## src/rtl/i2c_regs_pkg.sv

```systemverilog
// i2c_regs_pkg
//   Shared definitions for the I2C register endpoint: register addresses,
//   fixed identification values and the protocol FSM state encoding.
package i2c_regs_pkg;

  localparam logic [7:0] ADDR_DEVICE_ID   = 8'h00;
  localparam logic [7:0] ADDR_VERSION_MAJ = 8'h01;
  localparam logic [7:0] ADDR_VERSION_MIN = 8'h02;
  localparam logic [7:0] ADDR_SCRATCH0    = 8'h05;
  localparam logic [7:0] ADDR_SCRATCH1    = 8'h06;
  localparam logic [7:0] ADDR_LINK_CAPS   = 8'h10;
  localparam logic [7:0] ADDR_LED_OUT     = 8'h20;
  localparam logic [7:0] ADDR_SW_IN       = 8'h22;
  localparam logic [7:0] ADDR_SPI_STAT    = 8'h24;
  localparam logic [7:0] ADDR_SPI_RX      = 8'h25;

  localparam logic [7:0] DEVICE_ID_VAL    = 8'hA7;
  localparam logic [7:0] VERSION_MAJ_VAL  = 8'h01;
  localparam logic [7:0] VERSION_MIN_VAL  = 8'h00;
  localparam logic [7:0] LINK_CAPS_VAL    = 8'b00_01_0_1_0_1;

  typedef enum logic [3:0] {
    ST_IDLE,
    ST_ADDR,
    ST_ADDR_ACK,
    ST_PTR,
    ST_PTR_ACK,
    ST_WDATA,
    ST_WDATA_ACK,
    ST_RDATA,
    ST_RDATA_ACK,
    ST_IGNORE
  } i2c_state_e;

endpackage

```

## src/rtl/i2c_reg_file.sv

```systemverilog
// i2c_reg_file
//   8-bit register map behind the I2C protocol engine.
//   Ports:
//     clk, rst_n        clock, asynchronous active-low reset
//     reg_addr          register address (current pointer)
//     reg_wdata/reg_wr  write data and 1-clk write strobe
//     reg_rd            1-clk read strobe (map has no read side effects)
//     reg_rdata         combinational read data for reg_addr
//     sw_sync           already-synchronized switch inputs
//     spi_active        SPI link status
//     spi_rx_byte       last SPI received byte
//     led_out           LED drive (LED_OUT register)
module i2c_reg_file
  import i2c_regs_pkg::*;
(
  input  logic       clk,
  input  logic       rst_n,
  input  logic [7:0] reg_addr,
  input  logic [7:0] reg_wdata,
  input  logic       reg_wr,
  input  logic       reg_rd,
  output logic [7:0] reg_rdata,
  input  logic [7:0] sw_sync,
  input  logic       spi_active,
  input  logic [7:0] spi_rx_byte,
  output logic [7:0] led_out
);

  logic [7:0] scratch0_q, scratch0_d;
  logic [7:0] scratch1_q, scratch1_d;
  logic [7:0] led_q, led_d;
  logic       unused_rd;

  // No register in this map clears or changes on read.
  assign unused_rd = reg_rd;

  always_comb begin
    scratch0_d = scratch0_q;
    scratch1_d = scratch1_q;
    led_d      = led_q;
    // Writes to read-only or unmapped addresses fall through and are dropped.
    if (reg_wr) begin
      case (reg_addr)
        ADDR_SCRATCH0: scratch0_d = reg_wdata;
        ADDR_SCRATCH1: scratch1_d = reg_wdata;
        ADDR_LED_OUT:  led_d      = reg_wdata;
        default: ;
      endcase
    end
  end

  always_ff @(posedge clk or negedge rst_n) begin
    if (!rst_n) begin
      scratch0_q <= 8'h00;
      scratch1_q <= 8'h00;
      led_q      <= 8'h00;
    end else begin
      scratch0_q <= scratch0_d;
      scratch1_q <= scratch1_d;
      led_q      <= led_d;
    end
  end

  always_comb begin
    reg_rdata = 8'h00;
    case (reg_addr)
      ADDR_DEVICE_ID:   reg_rdata = DEVICE_ID_VAL;
      ADDR_VERSION_MAJ: reg_rdata = VERSION_MAJ_VAL;
      ADDR_VERSION_MIN: reg_rdata = VERSION_MIN_VAL;
      ADDR_SCRATCH0:    reg_rdata = scratch0_q;
      ADDR_SCRATCH1:    reg_rdata = scratch1_q;
      ADDR_LINK_CAPS:   reg_rdata = LINK_CAPS_VAL;
      ADDR_LED_OUT:     reg_rdata = led_q;
      ADDR_SW_IN:       reg_rdata = sw_sync;
      ADDR_SPI_STAT:    reg_rdata = {7'b0, spi_active};
      ADDR_SPI_RX:      reg_rdata = spi_rx_byte;
      default:          reg_rdata = 8'h00;
    endcase
  end

  assign led_out = led_q;

endmodule

```

## src/rtl/i2c_slave_regs.sv

```systemverilog
// i2c_slave_regs
//   I2C target endpoint: input synchronizers, bit-level protocol FSM and the
//   register file that drives LEDs and reports switches / SPI status.
//   Ports:
//     clk, rst_n        system clock, asynchronous active-low reset
//     scl_i, sda_i      I2C pad inputs (asynchronous)
//     sda_o, sda_oe     open-drain SDA drive (sda_o fixed low)
//     led_out           LED drive
//     sw_in             board switches (asynchronous)
//     spi_active        SPI link status
//     spi_rx_byte       last SPI received byte
module i2c_slave_regs
  import i2c_regs_pkg::*;
#(
  parameter logic [6:0] SLAVE_ADDR = 7'h50
) (
  input  logic       clk,
  input  logic       rst_n,
  input  logic       scl_i,
  input  logic       sda_i,
  output logic       sda_o,
  output logic       sda_oe,
  output logic [7:0] led_out,
  input  logic [7:0] sw_in,
  input  logic       spi_active,
  input  logic [7:0] spi_rx_byte
);

  // Synchronizers plus one extra stage on SCL/SDA for edge detection.
  // Bus lines reset high (idle bus) so reset release creates no false edge.
  logic       scl_meta_q, scl_q, scl_prev_q;
  logic       sda_meta_q, sda_q, sda_prev_q;
  logic [7:0] sw_meta_q, sw_sync_q;

  always_ff @(posedge clk or negedge rst_n) begin
    if (!rst_n) begin
      scl_meta_q <= 1'b1;
      scl_q      <= 1'b1;
      scl_prev_q <= 1'b1;
      sda_meta_q <= 1'b1;
      sda_q      <= 1'b1;
      sda_prev_q <= 1'b1;
      sw_meta_q  <= 8'h00;
      sw_sync_q  <= 8'h00;
    end else begin
      scl_meta_q <= scl_i;
      scl_q      <= scl_meta_q;
      scl_prev_q <= scl_q;
      sda_meta_q <= sda_i;
      sda_q      <= sda_meta_q;
      sda_prev_q <= sda_q;
      sw_meta_q  <= sw_in;
      sw_sync_q  <= sw_meta_q;
    end
  end

  logic       scl_rise, scl_fall, bus_start, bus_stop;
  logic [7:0] rx_byte;

  logic [7:0] shift_q;

  assign scl_rise  = scl_q & ~scl_prev_q;
  assign scl_fall  = ~scl_q & scl_prev_q;
  assign bus_start = scl_q & scl_prev_q & sda_prev_q & ~sda_q;
  assign bus_stop  = scl_q & scl_prev_q & ~sda_prev_q & sda_q;
  // Byte as it will look once the bit on this SCL rise is shifted in.
  assign rx_byte   = {shift_q[6:0], sda_q};

  i2c_state_e state_q;
  logic [2:0] bit_cnt_q;
  logic [7:0] ptr_q;
  logic       rw_q;
  logic       sda_oe_q;
  logic       load_pending_q;
  logic       reg_wr_q;
  logic       reg_rd_q;
  logic [7:0] reg_wdata_q;
  logic [7:0] reg_rdata;

  // In the ACK states sda_oe_q doubles as the phase flag: the first SCL fall
  // starts driving the ACK, the second one ends it.
  always_ff @(posedge clk or negedge rst_n) begin
    if (!rst_n) begin
      state_q        <= ST_IDLE;
      bit_cnt_q      <= 3'd0;
      shift_q        <= 8'h00;
      ptr_q          <= 8'h00;
      rw_q           <= 1'b0;
      sda_oe_q       <= 1'b0;
      load_pending_q <= 1'b0;
      reg_wr_q       <= 1'b0;
      reg_rd_q       <= 1'b0;
      reg_wdata_q    <= 8'h00;
    end else begin
      reg_wr_q <= 1'b0;
      reg_rd_q <= 1'b0;
      if (bus_stop) begin
        state_q        <= ST_IDLE;
        sda_oe_q       <= 1'b0;
        load_pending_q <= 1'b0;
      end else if (bus_start) begin
        state_q        <= ST_ADDR;
        bit_cnt_q      <= 3'd0;
        load_pending_q <= 1'b0;
      end else begin
        case (state_q)
          ST_ADDR: if (scl_rise) begin
            shift_q   <= rx_byte;
            bit_cnt_q <= bit_cnt_q + 3'd1;
            if (bit_cnt_q == 3'd7) begin
              if (rx_byte[7:1] == SLAVE_ADDR) begin
                state_q <= ST_ADDR_ACK;
                rw_q    <= rx_byte[0];
              end else begin
                state_q <= ST_IGNORE;
              end
            end
          end
          ST_ADDR_ACK: if (scl_fall) begin
            if (!sda_oe_q) begin
              sda_oe_q <= 1'b1;
            end else if (rw_q) begin
              // End of address ACK on a read: fetch and present bit 7 at once.
              state_q   <= ST_RDATA;
              shift_q   <= reg_rdata;
              sda_oe_q  <= ~reg_rdata[7];
              reg_rd_q  <= 1'b1;
              bit_cnt_q <= 3'd0;
            end else begin
              state_q   <= ST_PTR;
              sda_oe_q  <= 1'b0;
              bit_cnt_q <= 3'd0;
            end
          end
          ST_PTR: if (scl_rise) begin
            shift_q   <= rx_byte;
            bit_cnt_q <= bit_cnt_q + 3'd1;
            if (bit_cnt_q == 3'd7) begin
              ptr_q   <= rx_byte;
              state_q <= ST_PTR_ACK;
            end
          end
          ST_PTR_ACK: if (scl_fall) begin
            if (!sda_oe_q) begin
              sda_oe_q <= 1'b1;
            end else begin
              sda_oe_q  <= 1'b0;
              state_q   <= ST_WDATA;
              bit_cnt_q <= 3'd0;
            end
          end
          ST_WDATA: if (scl_rise) begin
            shift_q   <= rx_byte;
            bit_cnt_q <= bit_cnt_q + 3'd1;
            if (bit_cnt_q == 3'd7) begin
              reg_wr_q    <= 1'b1;
              reg_wdata_q <= rx_byte;
              state_q     <= ST_WDATA_ACK;
            end
          end
          ST_WDATA_ACK: if (scl_fall) begin
            if (!sda_oe_q) begin
              sda_oe_q <= 1'b1;
            end else begin
              // Pointer advances only after the write strobe has used it.
              sda_oe_q  <= 1'b0;
              ptr_q     <= ptr_q + 8'd1;
              state_q   <= ST_WDATA;
              bit_cnt_q <= 3'd0;
            end
          end
          ST_RDATA: begin
            if (scl_fall) begin
              if (load_pending_q) begin
                shift_q        <= reg_rdata;
                sda_oe_q       <= ~reg_rdata[7];
                reg_rd_q       <= 1'b1;
                load_pending_q <= 1'b0;
                bit_cnt_q      <= 3'd0;
              end else begin
                shift_q  <= shift_q << 1;
                sda_oe_q <= ~shift_q[6];
              end
            end else if (scl_rise) begin
              bit_cnt_q <= bit_cnt_q + 3'd1;
              if (bit_cnt_q == 3'd7) begin
                state_q <= ST_RDATA_ACK;
              end
            end
          end
          ST_RDATA_ACK: begin
            if (scl_fall) begin
              sda_oe_q <= 1'b0;
            end else if (scl_rise) begin
              if (!sda_q) begin
                ptr_q          <= ptr_q + 8'd1;
                state_q        <= ST_RDATA;
                load_pending_q <= 1'b1;
              end else begin
                state_q <= ST_IGNORE;
              end
            end
          end
          default: ;
        endcase
      end
    end
  end

  i2c_reg_file u_reg_file (
    .clk         (clk),
    .rst_n       (rst_n),
    .reg_addr    (ptr_q),
    .reg_wdata   (reg_wdata_q),
    .reg_wr      (reg_wr_q),
    .reg_rd      (reg_rd_q),
    .reg_rdata   (reg_rdata),
    .sw_sync     (sw_sync_q),
    .spi_active  (spi_active),
    .spi_rx_byte (spi_rx_byte),
    .led_out     (led_out)
  );

  assign sda_o  = 1'b0;
  assign sda_oe = sda_oe_q;

endmodule

```

## config.mk

```make
export PLATFORM = ihp-sg13g2
export DESIGN_NAME = i2c_slave_regs
export DESIGN_NICKNAME = d
export VERILOG_FILES = /design/src/rtl/i2c_regs_pkg.sv /design/src/rtl/i2c_reg_file.sv /design/src/rtl/i2c_slave_regs.sv
export SDC_FILE = /design/constraint.sdc
export NUM_CORES = 1
export LEC_CHECK = 0
export ABC_AREA = 1
export CORE_ASPECT_RATIO = 0.75
export CORE_MARGIN = 20
export CORE_UTILIZATION = 39
export DETAILED_ROUTE_END_ITERATION = 10
export DONT_BUFFER_PORTS = 1
export PLACE_DENSITY = 0.64
export SLEW_MARGIN = 25
export SYNTH_ARGS = -nofsm -noshare
export SYNTH_HDL_FRONTEND = slang
export SYNTH_SLANG_ARGS = --single-unit
```

## constraint.sdc

```tcl
create_clock -name clk -period 3.09 [get_ports clk]
set_input_delay 0 -clock clk [delete_from_list [all_inputs] [get_ports clk]]
set_output_delay 0 -clock clk [all_outputs]
set_load 0.02 [all_outputs]
```

# After elaboration in Yosys (flattened, before gate mapping)
# Index checks and enable logic that the tools add are counted.
[totals]
latch_bits = 0
rom_bits = 0
memories = 0
ram_bits = 0
reg_bits = 80
output_inout_bits = 10
word_cells = 179
in_bits = 21
[classes]
n_addsub = 2
bitwise = 15
magnitude_cmp = 0
mul = 0
n_reduce_logical = 21
mux = 66
n_eq_ne = 55
n_shift = 0
div_mod_pow = 0
[op_table]
columns = ["op", "n"]
rows = [
  ["2-to-1 mux 4 bit", 19],
  ["one-hot mux 8 bit (9 select lines)", 1],
  ["!= test 4 bit (second input constant)", 16],
  ["2-to-1 mux 8 bit", 7],
  ["2-to-1 mux 7 bit", 6],
  ["equality test 8 x 6 -> 1 bit (second input constant)", 4],
  ["one-hot mux 4 bit (7 select lines)", 1],
  ["one-hot mux 8 bit (3 select lines)", 1],
  ["!= test 2 bit (second input constant)", 11],
  ["2-to-1 mux 3 bit", 7],
  ["one-hot mux 7 bit (3 select lines)", 1],
  ["2-to-1 mux 1 bit", 20],
  ["equality test 4 x 3 -> 1 bit (second input constant)", 4],
  ["equality test 8 x 3 -> 1 bit (second input constant)", 2],
  ["AND reduction 16 bit", 1],
  ["AND reduction 5 bit", 3],
  ["AND reduction 6 bit", 2],
  ["AND reduction 10 bit", 1],
  ["!= test 3 x 1 -> 1 bit (second input constant)", 3],
  ["!= test 3 bit (second input constant)", 3],
  ["one-hot mux 3 bit (3 select lines)", 1],
  ["nonzero test 9 bit", 1],
  ["adder 8 x 1 -> 8 bit (second input constant)", 1],
  ["equality test 4 x 2 -> 1 bit (second input constant)", 2],
  ["other kinds (21)", 41],
]

# Logic depth before layout (Yosys ltp)
# Gate-level depths: netlist (run 1).
[depth]
depth_word = 9
mapped_depth = 12
depth_no_buf = 12

# By module
# From an unflattened synthesis (run 1), not the netlist that was laid out.
[hier_totals]
cells_unflattened = 544
hier_area_um2 = 7823.6
[by_module_without_submodules]
columns = ["module", "area_each_um2", "seq_area_each_um2", "cells_per_inst", "n_inst"]
rows = [
  ["i2c_slave_regs", 5116.5, 2792.4, 337, 1],
  ["i2c_reg_file", 2707.1, 1175.7, 207, 1],
]

# Least setup slack after synthesis (run 1)
# No wires, ideal clock.
[synth_timing]
path_type = "flip-flop to flip-flop"
start = "register state_q[3]"
end = "register shift_q[1]"
arrival_ns = 0.979
path_stages_with_launch = 11
required_ns = 2.974
period_less_slack_ns = 1.095
setup_time_ns = 0.116
path_slack_ns = 1.995
path_cell_list = "dfrbpq_1 nor2_2 nand3_1 buf_2 nor2_1 nor3_1 nand3b_1 buf_4 a21oi_1 nand2_1 nand2_1"
[synth_between]
elab_chain_cells = 4
elab_cells_between_ends = 14
cone_classes = "eq/ne (10); mux (1); reduce/logical (3)"
[synth_rtl]
columns = ["item", "line", "source"]
rows = [
  ["from (decl)", "i2c_slave_regs.sv:69", "i2c_state_e state_q;"],
  ["from (signal assigned)", "i2c_slave_regs.sv:84", "state_q <= ST_IDLE;"],
  ["from (signal assigned)", "i2c_slave_regs.sv:98", "state_q <= ST_IDLE;"],
  ["from (signal assigned)", "i2c_slave_regs.sv:102", "state_q <= ST_ADDR;"],
  ["equality test 4 x 3 -> 1 bit (tied with other cells)", "i2c_slave_regs.sv:106", "case (state_q)"],
  ["OR reduction 3 bit (no source line)", "-", ""],
  ["!= test 2 x 1 -> 1 bit (no source line) or nonzero test 3 bit (tied branches)", "-", ""],
  ["AND reduction 8 bit (no source line)", "-", ""],
  ["to (signal assigned)", "i2c_slave_regs.sv:108", "shift_q <= rx_byte;"],
  ["to (signal assigned)", "i2c_slave_regs.sv:125", "shift_q <= reg_rdata;"],
  ["to (signal assigned)", "i2c_slave_regs.sv:136", "shift_q <= rx_byte;"],
  ["to (decl)", "i2c_slave_regs.sv:60", "logic [7:0] shift_q;"],
]
# Parallel ways exist; a longest one is shown, timed or not.
# A chain may end at the register's enable or synchronous reset.

# Worst setup path in the final report (run 1)
[layout_timing]
start = "register ptr_q[4]"
end = "register sda_oe_q, in the netlist sda_oe"
[layout_between]
elab_chain_cells = 9
elab_cells_between_ends = 19
cone_classes = "eq/ne (8); mux (9); bitwise (1); reduce/logical (1)"
[layout_rtl]
columns = ["item", "line", "source"]
rows = [
  ["from (decl)", "i2c_slave_regs.sv:71", "logic [7:0] ptr_q;"],
  ["from (signal assigned)", "i2c_slave_regs.sv:139", "ptr_q <= rx_byte;"],
  ["from (signal assigned)", "i2c_slave_regs.sv:167", "ptr_q <= ptr_q + 8'd1;"],
  ["from (signal assigned)", "i2c_slave_regs.sv:196", "ptr_q <= ptr_q + 8'd1;"],
  ["equality test 8 x 6 -> 1 bit (tied with other cells)", "i2c_reg_file.sv:66", "case (reg_addr)"],
  ["one-hot mux 8 bit (9 select lines) *", "i2c_reg_file.sv:66", ""],
  ["NOT 1 bit *", "i2c_slave_regs.sv:126, i2c_slave_regs.sv:176", ""],
  ["2-to-1 mux 1 bit", "i2c_slave_regs.sv:122", "end else if (rw_q) begin"],
  ["2-to-1 mux 1 bit", "i2c_slave_regs.sv:120", "if (!sda_oe_q) begin"],
  ["2-to-1 mux 1 bit", "i2c_slave_regs.sv:119", "ST_ADDR_ACK: if (scl_fall) begin"],
  ["one-hot mux 1 bit (4 select lines) *", "i2c_slave_regs.sv:106", ""],
  ["2-to-1 mux 1 bit *", "i2c_slave_regs.sv:101", "end else if (bus_start) begin"],
  ["2-to-1 mux 1 bit *", "i2c_slave_regs.sv:97", "if (bus_stop) begin"],
  ["to (signal assigned)", "i2c_slave_regs.sv:126", "sda_oe_q <= ~reg_rdata[7];"],
  ["to (signal assigned)", "i2c_slave_regs.sv:176", "sda_oe_q <= ~reg_rdata[7];"],
  ["to (signal assigned)", "i2c_slave_regs.sv:182", "sda_oe_q <= ~shift_q[6];"],
  ["to (decl)", "i2c_slave_regs.sv:73", "logic sda_oe_q;"],
]
# Mark *: on every way between the ends. The rest lies on a longest branch, timed or not. The select of a mux whose other input is x is not followed.

==> results of run 1 <==
[state kept, by name, indices dropped and copies added, names as in the netlist]
name                   count
bit_cnt_q                  3
load_pending_q             1
ptr_q                      8
reg_wdata_q                8
reg_wr_q                   1
rw_q                       1
scl_meta_q                 1
scl_prev_q                 1
scl_q                      1
sda_meta_q                 1
sda_oe                     1
sda_prev_q                 1
sda_q                      1
shift_q                    7
state_q                    4
sw_meta_q                  8
sw_sync_q                  8
u_reg_file.led_out         8
u_reg_file.scratch0_q      8
u_reg_file.scratch1_q      8
[power by group through the flow]
stage / logic [mW] / registers, mW / clock network (mW)
detailed placement: 0.655 / 1.74 / 0
global route: 0.780 / 1.74 / 1.15
CTS: 0.679 / 1.73 / 1.11
floorplan: 0.537 / 1.70 / 0
global placement: 0.648 / 1.74 / 0
finish: 0.688 / 1.73 / 1.10
[path summary, 6_finish.rpt]
path	start	end
setup / recovery	ptr_q[4]	sda_oe
hold / removal	spi_rx_byte[1]	shift_q[1]
setup reg to reg	ptr_q[4]	sda_oe
hold reg to reg	sda_meta_q	sda_q
max in group asynchronous	rst_n	shift_q[4]
min in group asynchronous	rst_n	u_reg_file.scratch1_q[7]
[metal layers]
metal   vias up  track usage [%]  wire length [um]
Metal1     1727                -                 -
Metal2     1476             12.3              6220
Metal3       40             10.8              6980
Metal4        0                0               210
Metal5        -                0                 0
[Yosys cell counts (3+ instances only)]
library cell	instances
a22oi_1	9
buf_4	3
nand2b_1	5
nor2_2	7
dfrbpq_1	80
nor4_1	3
o21ai_1	55
nand3b_1	4
nand2_2	7
inv_1	48
nor2_1	48
nand4_1	5
nor2b_1	21
nor3_1	7
a21oi_1	22
nand2_1	111
a21oi_2	3
nand3_1	25
inv_2	5
buf_2	4
[layout make-up]
type | instances | area (sq um) | area share, %
Sequential cell | 80 | 3920 | 47.3
Multi-Input combinational cell | 338 | 2890 | 34.8
Clock buffer | 17 | 749 | 9.04
Timing Repair Buffer | 39 | 410 | 4.94
Inverter | 55 | 319 | 3.85
Tie cell | 1 | 7.26 | 0.0875
[worst max-delay path: stages, from the launching register on]
cell	delay, ns
dfrbpq_1	0.25
inv_2	0.09
nand2_1	0.07
nor2_2	0.12
nand3_1	0.42
nor2b_1	0.16
nor2_1	0.07
nand2_1	0.05
nand2_1	0.05
nand2_1	0.04
a21oi_1	0.06
[repair_timing]
item,CTS,global route
resized for setup,0,0
hold endpoints to repair,93,0
endpoints found under the setup margin,0,0
hold buffers,14,0
[metrics by stage]
step	utilization, %	hold WS (ns)	area (sq um)
3_5_place_dp	40.5	0.0324	7210
2_1_floorplan	-	0.0322	7250
4_1_cts	46.0	0.0108	8190
5_1_grt	46.6	0.0335	8290
6_report	46.6	0.0247	8290
3_3_place_gp	40.5	0.0324	7210
[logic make-up (layout without fill, tap and decap cells)]
family / count (synthesis) / count (layout) / share of synthesized area, %
other cells: 1 / 1 / 0.100
compound gates: 91 / 91 / 11.9
flops: 80 / 80 / 54.0
mux: 1 / 1 / 0.250
simple gates: 246 / 246 / 27.6
buf+inv: 65 / 111 / 6.03
==> flow_metrics.env, run 1 <==
export IMPL_status="complete, but fails checks"
export IMPL_violations="max-fanout violations"
export IMPL_fmax_mhz=660
export IMPL_dp_slack_ns=1.57
export IMPL_synth_main_ff_cell="dfrbpq_1"
export IMPL_power_density_nw_per_um2=424
export IMPL_post_drt_wl_per_cell_um=25.3
export IMPL_portBuffers=0
export IMPL_grt_max_degree=81
export IMPL_p_seq_share_pct=49.1
export IMPL_synth_area_top_cells="dfrbpq_1, nand2_1, o21ai_1, nor2_1, inv_1"
export IMPL_antennaDiodeCount=0
export IMPL_dp_hpwl_mm=9.72
export IMPL_grt_pass1_wl_mm=20.1
export IMPL_p_switching_mw=0.882
export IMPL_synthesis_nets=505
export IMPL_clkPwrFrac_pct=31.3
export IMPL_synth_avg_cell_area_sq_um=15.0
export IMPL_syn_to_final_growth_pct=14.4
export IMPL_chipWidth_um=197
export IMPL_ys_warn_count=1
export IMPL_drc=0
export IMPL_comb_power_share_pct=19.6
export IMPL_drtPass1Iterations=5
export IMPL_p_int_mw=2.63
export IMPL_synth_seq_cells=80
export IMPL_synth_top_area_cell="dfrbpq_1"
export IMPL_cts_root_buf="buf_8"
export IMPL_cts_setup_buffers=0
export IMPL_finalCritPeriodShare_pct=49.1
export IMPL_globalplace_congestion=0.493
export IMPL_routed_wl_mm=13.4
export IMPL_rrSetupSlack_ns=1.57
export IMPL_vias_per_cell=6.12
export IMPL_min_period_ns=1.52
export IMPL_finalSetupViolCount=0
export IMPL_htreeDepth=4
export IMPL_finalNonFillerCells=530
export IMPL_synth_top_cell_area_share_pct=54.0
export IMPL_gr_total_overflow=0
export IMPL_drv_fanout=1
export IMPL_track_usage_pct=5.72
export IMPL_skew_ns=0.0139
export IMPL_finalNetCount=553
export IMPL_switching_share_pct=25.1
export IMPL_worstSetupPathType="flip-flop to flip-flop"
export IMPL_drive_gt1_share_pct=8.11
export IMPL_clk_latency_ns=0.30
export IMPL_rsz0062_at_grt="false"
export IMPL_final_cell_mix="nand2_1, dfrbpq_1, o21ai_1"
export IMPL_coreArea_sq_um=17800
export IMPL_cts_path_max_buffers=2
export IMPL_die_area_sq_um=31200
export IMPL_path_max_fanout=8
export IMPL_grt_antenna_before_repair=0
export IMPL_ys_seq_area_share_pct=54.0
export IMPL_cp_start_kind="flip-flop"
export IMPL_tightest_slew_ns=0.471
export IMPL_numCtsBuffers=17
export IMPL_layout_commonest_cell="nand2_1"
export IMPL_worst_slack_ns=1.57
export IMPL_peakVddDrop_uv=5930
export IMPL_timing_max_cap_violations=0
export IMPL_die_y_um=158
export IMPL_post_synth_inst_count=484
export IMPL_row_count=30
export IMPL_ant_nets=0
export IMPL_critPathRequiredTime_ns=3.27
export IMPL_crit_path_end_kind="flip-flop"
export IMPL_setup_tns_ns=0
export IMPL_netlist_area_sq_um=7250
export IMPL_grt_pass1_vias=3237
export IMPL_dr_first_iter_drc_count=194
export IMPL_fill_cells=1071
export IMPL_dpl_cell_count=485
export IMPL_tritoncts="done"
export IMPL_finalMaxSlewViolations=0
export IMPL_well_tap_count=0
export IMPL_ioPinCount=31
export IMPL_hp_class="input pin to flip-flop"
export IMPL_r2r_cells=10
export IMPL_whs_path_depth=5
export IMPL_initial_core_util_pct=40.7
export IMPL_synth_cell_types=28
export IMPL_finalPower_mw=3.51
export IMPL_slew_headroom_pct=81.2
export IMPL_vias=3243
export IMPL_power_leakage_nw=637
export IMPL_cp_arrival_ns=1.69
export IMPL_final_hold_viol_count=0
export IMPL_cts_sinks=80
export IMPL_clk_pin_slew_ns=0.03
No activity file was read; power rests on OpenSTA's default activity.
==> run 2: changes to the inputs <==
--- a/config.mk
+++ b/config.mk
@@ -11,7 +11,7 @@
 export CORE_UTILIZATION = 39
 export DETAILED_ROUTE_END_ITERATION = 10
 export DONT_BUFFER_PORTS = 1
-export PLACE_DENSITY = 0.64
+export PLACE_DENSITY = 0.66
 export SLEW_MARGIN = 25
 export SYNTH_ARGS = -nofsm -noshare
 export SYNTH_HDL_FRONTEND = slang
==> constraint.sdc (replaced) <==
create_clock -name clk -period 1.33 [get_ports clk]
set_input_delay 0 -clock clk [delete_from_list [all_inputs] [get_ports clk]]
set_output_delay 0 -clock clk [all_outputs]
set_load 0.02 [all_outputs]
==> flow_metrics.env, run 2 (synthesis gave the netlist of run 1 again) <==
export IMPL_skew_ns=0.00282
export IMPL_final_hold_viol_count=80
export IMPL_drive_gt1_share_pct=13.7
export IMPL_row_count=30
export IMPL_initial_core_util_pct=40.7
export IMPL_htreeDepth=4
export IMPL_track_usage_pct=6.11
export IMPL_timing_max_cap_violations=0
export IMPL_globalplace_congestion=0.511
export IMPL_power_leakage_nw=625
export IMPL_crit_family="simple AND/OR/NAND/NOR gates"
export IMPL_drc=0
export IMPL_crit_slowest_cell="dfrbpq_1"
export IMPL_grt_antenna_before_repair=0
export IMPL_status="complete, but fails checks"
export IMPL_critPathBufInv=3
export IMPL_r2r_start="state_q[1]"
export IMPL_dr_first_iter_drc_count=194
export IMPL_coreArea_sq_um=17800
export IMPL_die_y_um=158
export IMPL_ant_nets=0
export IMPL_design_area_sq_um=8590
export IMPL_post_dp_cell_area_sq_um=7400
export IMPL_finalCritPeriodShare_pct=95.4
export IMPL_clk_latency_ns=0.29
export IMPL_min_period_ns=1.27
export IMPL_crit_path_end_kind="flip-flop"
export IMPL_finalMaxSlewViolations=0
export IMPL_hp_class="input pin to async pin"
export IMPL_vias_per_cell=6.02
export IMPL_drv_fanout=1
export IMPL_grt_pass1_vias=3415
export IMPL_rrSetupSlack_ns=0.06
export IMPL_numCtsBuffers=17
export IMPL_ioPinCount=31
export IMPL_tritoncts="done"
export IMPL_tightest_slew_ns=0.200
export IMPL_dp_hpwl_mm=10.1
export IMPL_drtPass1Iterations=4
export IMPL_fmax_mhz=788
export IMPL_setup_tns_ns=0
export IMPL_fill_cells=1050
export IMPL_gr_total_overflow=0
export IMPL_die_area_sq_um=31200
export IMPL_routed_wl_mm=14.1
export IMPL_dpl_cell_count=504
export IMPL_cts_path_max_buffers=2
export IMPL_whs_ns=-0.188
export IMPL_crit_path_start="state_q[1]"
export IMPL_cp_start_kind="flip-flop"
export IMPL_grt_pass1_wl_mm=21.4
export IMPL_cp_depth=10
export IMPL_final_cell_mix="nand2_1, dfrbpq_1, o21ai_1"
export IMPL_slowest_delay_ns=0.20
export IMPL_post_drt_wl_per_cell_um=25.4
export IMPL_rsz0062_at_grt="true"
export IMPL_vias=3333
export IMPL_slew_headroom_pct=92.0
export IMPL_finalNetCount=577
export IMPL_path_common_cell="nand2_1"
export IMPL_cts_root_buf="buf_8"
export IMPL_worst_slack_ns=0.0614
export IMPL_portBuffers=0
export IMPL_clk_pin_slew_ns=0.03
export IMPL_cp_arrival_ns=1.45
export IMPL_path_max_fanout=4
export IMPL_violations="negative hold slack, max-fanout violations"
export IMPL_peakVddDrop_uv=37000
export IMPL_crit_chain="buf_2 > nand3_1 > nor2_2 > buf_1 > a21oi_2 > buf_2 > nor3_1 > nand2_1 > nand2_1 > nand2_1"
export IMPL_dp_slack_ns=-0.0117
export IMPL_grt_max_degree=81
export IMPL_well_tap_count=0
export IMPL_syn_to_final_growth_pct=18.5
export IMPL_finalSetupViolCount=0
export IMPL_chipWidth_um=197
export IMPL_worstSetupPathType="flip-flop to flip-flop"
export IMPL_finalNonFillerCells=554
export IMPL_r2r_cells=10
export IMPL_power_density_nw_per_um2=984
export IMPL_endpoint="shift_q[2]"
export IMPL_reg2reg_to="shift_q[2]"
export IMPL_antennaDiodeCount=0
export IMPL_critPathRequiredTime_ns=1.51
export IMPL_layout_commonest_cell="nand2_1"
export IMPL_ctsHoldBuffers=12
export IMPL_cts_sinks=80
[run 2: changes by cell type in the layout (fill, tap and decap cells not counted), sizes merged]
cell	change
buf	+26
dlygate4sd3	-2
[run 2: cell type report]
cell class                      count  area, sq um  area share (%)
Multi-Input combinational cell    338         2960            34.4
Sequential cell                    80         3930            45.7
Tie cell                            1         7.26          0.0845
Inverter                           55          321            3.74
Timing Repair Buffer               63          631            7.35
Clock buffer                       17          749            8.72
[run 2: through the flow]
stage	util, %	power [mW]
3_3_place_gp	41.6	5.66
3_5_place_dp	41.6	5.70
4_1_cts	47.0	8.32
2_1_floorplan	-	5.21
5_1_grt	48.3	8.83
6_report	48.3	8.45
[run 2: how the worst min path moves through the flow]
stage	startpoint	to	slack (ns)	cells past startpoint
2_1_floorplan	sw_in[0]	sw_meta_q[0]	0.03	0
3_3_place_gp	sw_in[7]	sw_meta_q[7]	0.03	0
3_5_place_dp	sw_in[1]	sw_meta_q[1]	0.03	0
4_1_cts	rst_n	u_reg_file.scratch1_q[5]	-0.17	0
5_1_grt	rst_n	u_reg_file.scratch1_q[5]	-0.19	0
6_report	rst_n	u_reg_file.scratch1_q[5]	-0.19	0
[run 2: timing repair]
| action | in CTS | in global routing |
|---|---|---|
| pin swaps | 2 | 11 |
| setup endpoints to repair | 4 | 31 |
| setup buffers | 2 | 19 |
| gates resized for setup | 1 | 22 |
| endpoints found under the hold margin | 92 | 80 |
[run 2: worst reg2reg max path: stages, from the launching register on]
cell      delay (ns)
dfrbpq_1        0.20
buf_2           0.10
nand3_1         0.16
nor2_2          0.12
buf_1           0.11
a21oi_2         0.06
buf_2           0.12
nor3_1          0.10
nand2_1         0.10
nand2_1         0.05
nand2_1         0.04
[run 2: power by group]
part	internal, mW	switching [mW]	total, mW
clock network	1.80	0.764	2.56
registers	3.76	0.234	3.99
logic	0.742	1.16	1.90
[run 2: per-layer routing]
metal | up-vias | wire, um | part of all wire (%) | track usage (%)
Metal2 | 1494 | 6380 | 45 | 12.5
Metal4 | 0 | 372 | 2.6 | 0.0443
Metal5 | - | 0 | 0 | 0
Metal1 | 1770 | - | - | -
Metal3 | 69 | 7330 | 52 | 11.9
==> run 3: changes to the inputs <==
==> constraint.sdc (replaced) <==
create_clock -name clk -period 1.16 [get_ports clk]
set_input_delay 0 -clock clk [delete_from_list [all_inputs] [get_ports clk]]
set_output_delay 0 -clock clk [all_outputs]
set_load 0.02 [all_outputs]
==> flow_metrics.env, run 3 (synthesis gave the netlist of run 1 again) <==
export IMPL_status="complete, but fails checks"
export IMPL_violations="negative hold slack, max-fanout violations, negative setup slack"
export IMPL_globalplace_congestion=0.505
export IMPL_numCtsBuffers=17
export IMPL_grt_max_degree=81
export IMPL_wl_metal4_um=379
export IMPL_grt_pass1_wl_mm=22.7
export IMPL_tightest_slew_ns=0.222
export IMPL_final_cell_mix="nand2_1, buf_1, dfrbpq_1"
export IMPL_well_tap_count=0
export IMPL_ant_nets=0
export IMPL_routed_wl_mm=15.1
export IMPL_cts_path_max_buffers=2
export IMPL_cts_root_buf="buf_8"
export IMPL_finalSetupViolCount=13
export IMPL_coreArea_sq_um=17800
export IMPL_wl_metal3_mm=7.51
export IMPL_endpoint="shift_q[3]"
export IMPL_slew_headroom_pct=91.1
export IMPL_portBuffers=0
export IMPL_critPathRequiredTime_ns=1.33
export IMPL_gr_total_overflow=0
export IMPL_dp_hpwl_mm=10.7
export IMPL_rrSetupSlack_ns=-0.05
export IMPL_crit_path_end_kind="flip-flop"
export IMPL_layout_commonest_cell="nand2_1"
export IMPL_cp_start_kind="flip-flop"
export IMPL_worstSetupPathType="flip-flop to flip-flop"
export IMPL_worst_slack_ns=-0.0481
export IMPL_tritoncts="done"
export IMPL_final_hold_viol_count=80
export IMPL_cts_sinks=80
export IMPL_grt_antenna_before_repair=0
export IMPL_hp_class="input pin to async pin"
export IMPL_fmax_mhz=828
export IMPL_initial_core_util_pct=40.7
export IMPL_track_usage_pct=6.41
export IMPL_drive_gt1_share_pct=21.6
export IMPL_peakVddDrop_uv=24400
export IMPL_cp_arrival_ns=1.38
export IMPL_row_count=30
export IMPL_rsz0062_at_grt="true"
export IMPL_fill_cells=1007
export IMPL_dpl_cell_count=552
export IMPL_power_leakage_nw=593
export IMPL_antennaDiodeCount=0
export IMPL_chipWidth_um=197
export IMPL_power_density_nw_per_um2=1100
export IMPL_path_max_fanout=7
export IMPL_die_area_sq_um=31200
export IMPL_wl_metal2_mm=7.14
export IMPL_vias=3656
export IMPL_clk_latency_ns=0.30
export IMPL_timing_max_cap_violations=0
export IMPL_skew_ns=0.0113
export IMPL_ctsHoldBuffers=13
export IMPL_drc=0
export IMPL_finalMaxSlewViolations=0
export IMPL_r2r_cells=11
export IMPL_whs_ns=-0.191
export IMPL_finalNetCount=634
export IMPL_grt_pass1_vias=3652
export IMPL_drtPass1Iterations=4
export IMPL_finalNonFillerCells=611
export IMPL_min_period_ns=1.21
export IMPL_crit_path_start="state_q[2]"
export IMPL_clk_pin_slew_ns=0.03
export IMPL_ioPinCount=31
export IMPL_syn_to_final_growth_pct=28.4
export IMPL_post_drt_wl_per_cell_um=24.6
export IMPL_finalCritPeriodShare_pct=104
export IMPL_drv_fanout=1
export IMPL_dr_first_iter_drc_count=174
export IMPL_vias_per_cell=5.98
export IMPL_htreeDepth=4
export IMPL_final_util_pct=52.3
export IMPL_die_y_um=158
export IMPL_reg2reg_to="shift_q[3]"
export IMPL_r2r_start="state_q[2]"
-- run 3: what timing repair did --
item / in CTS / in global routing
cloned: 0 / 0
setup buffers: 12 / 22
endpoints found under the hold margin: 93 / 80
pin swaps: 8 / 28
gates resized for setup: 23 / 53
setup endpoints to repair: 26 / 52
-- run 3: worst max-delay path, stage by stage (launching register included) --
cell and delay (ns):
dfrbpq_2 0.21, inv_4 0.03, nor2_2 0.09, nand3_1 0.12, buf_2 0.12, nor2_1 0.09
nor3_2 0.06, nand3b_1 0.07, buf_2 0.12, buf_2 0.09, nand2_1 0.04, nand2_1 0.04
-- run 3: power breakdown --
group,internal [mW],switching [mW]
clock,2.06,0.876
combinational,1.15,1.55
sequential,4.33,0.260
-- run 3: cell type report --
cell class,count,area [sq um],area share (%)
Sequential cell,80,3940,42.3
Multi-Input combinational cell,338,3070,32.9
Timing Repair Buffer,120,1200,12.9
Clock buffer,17,749,8.04
Inverter,55,348,3.74
Tie cell,1,7.26,0.0779
-- run 3: how the worst min path moves through the flow --
stage | startpoint | endpoint | slack [ns] | depth (start not counted)
4_1_cts | rst_n | sw_sync_q[1] | -0.17 | 0
2_1_floorplan | sw_in[0] | sw_meta_q[0] | 0.03 | 0
5_1_grt | rst_n | sw_sync_q[1] | -0.19 | 0
3_3_place_gp | sw_in[1] | sw_meta_q[1] | 0.03 | 0
3_5_place_dp | sw_in[1] | sw_meta_q[1] | 0.03 | 0
6_report | rst_n | sw_sync_q[1] | -0.19 | 0
-- run 3: metrics by stage --
step | TNS [ns] | setup slack (ns) | area [sq um] | power, mW
after floorplan | 0 | 0.0646 | 7250 | 5.97
after global placement | -0.173 | -0.0666 | 7840 | 6.71
after detailed placement | -0.357 | -0.0625 | 7840 | 6.76
after CTS | -0.0294 | -0.0171 | 8950 | 9.84
after global routing | -1.81 | -0.119 | 9320 | 10.6
final | -0.387 | -0.0481 | 9320 | 10.2
-- run 3: per-layer routing --
metal / track usage [%] / part of all wire (%)
Metal2: 13.9 / 47
Metal4: 0 / 2.5
Metal5: 0 / 0.19
Metal3: 11.9 / 50
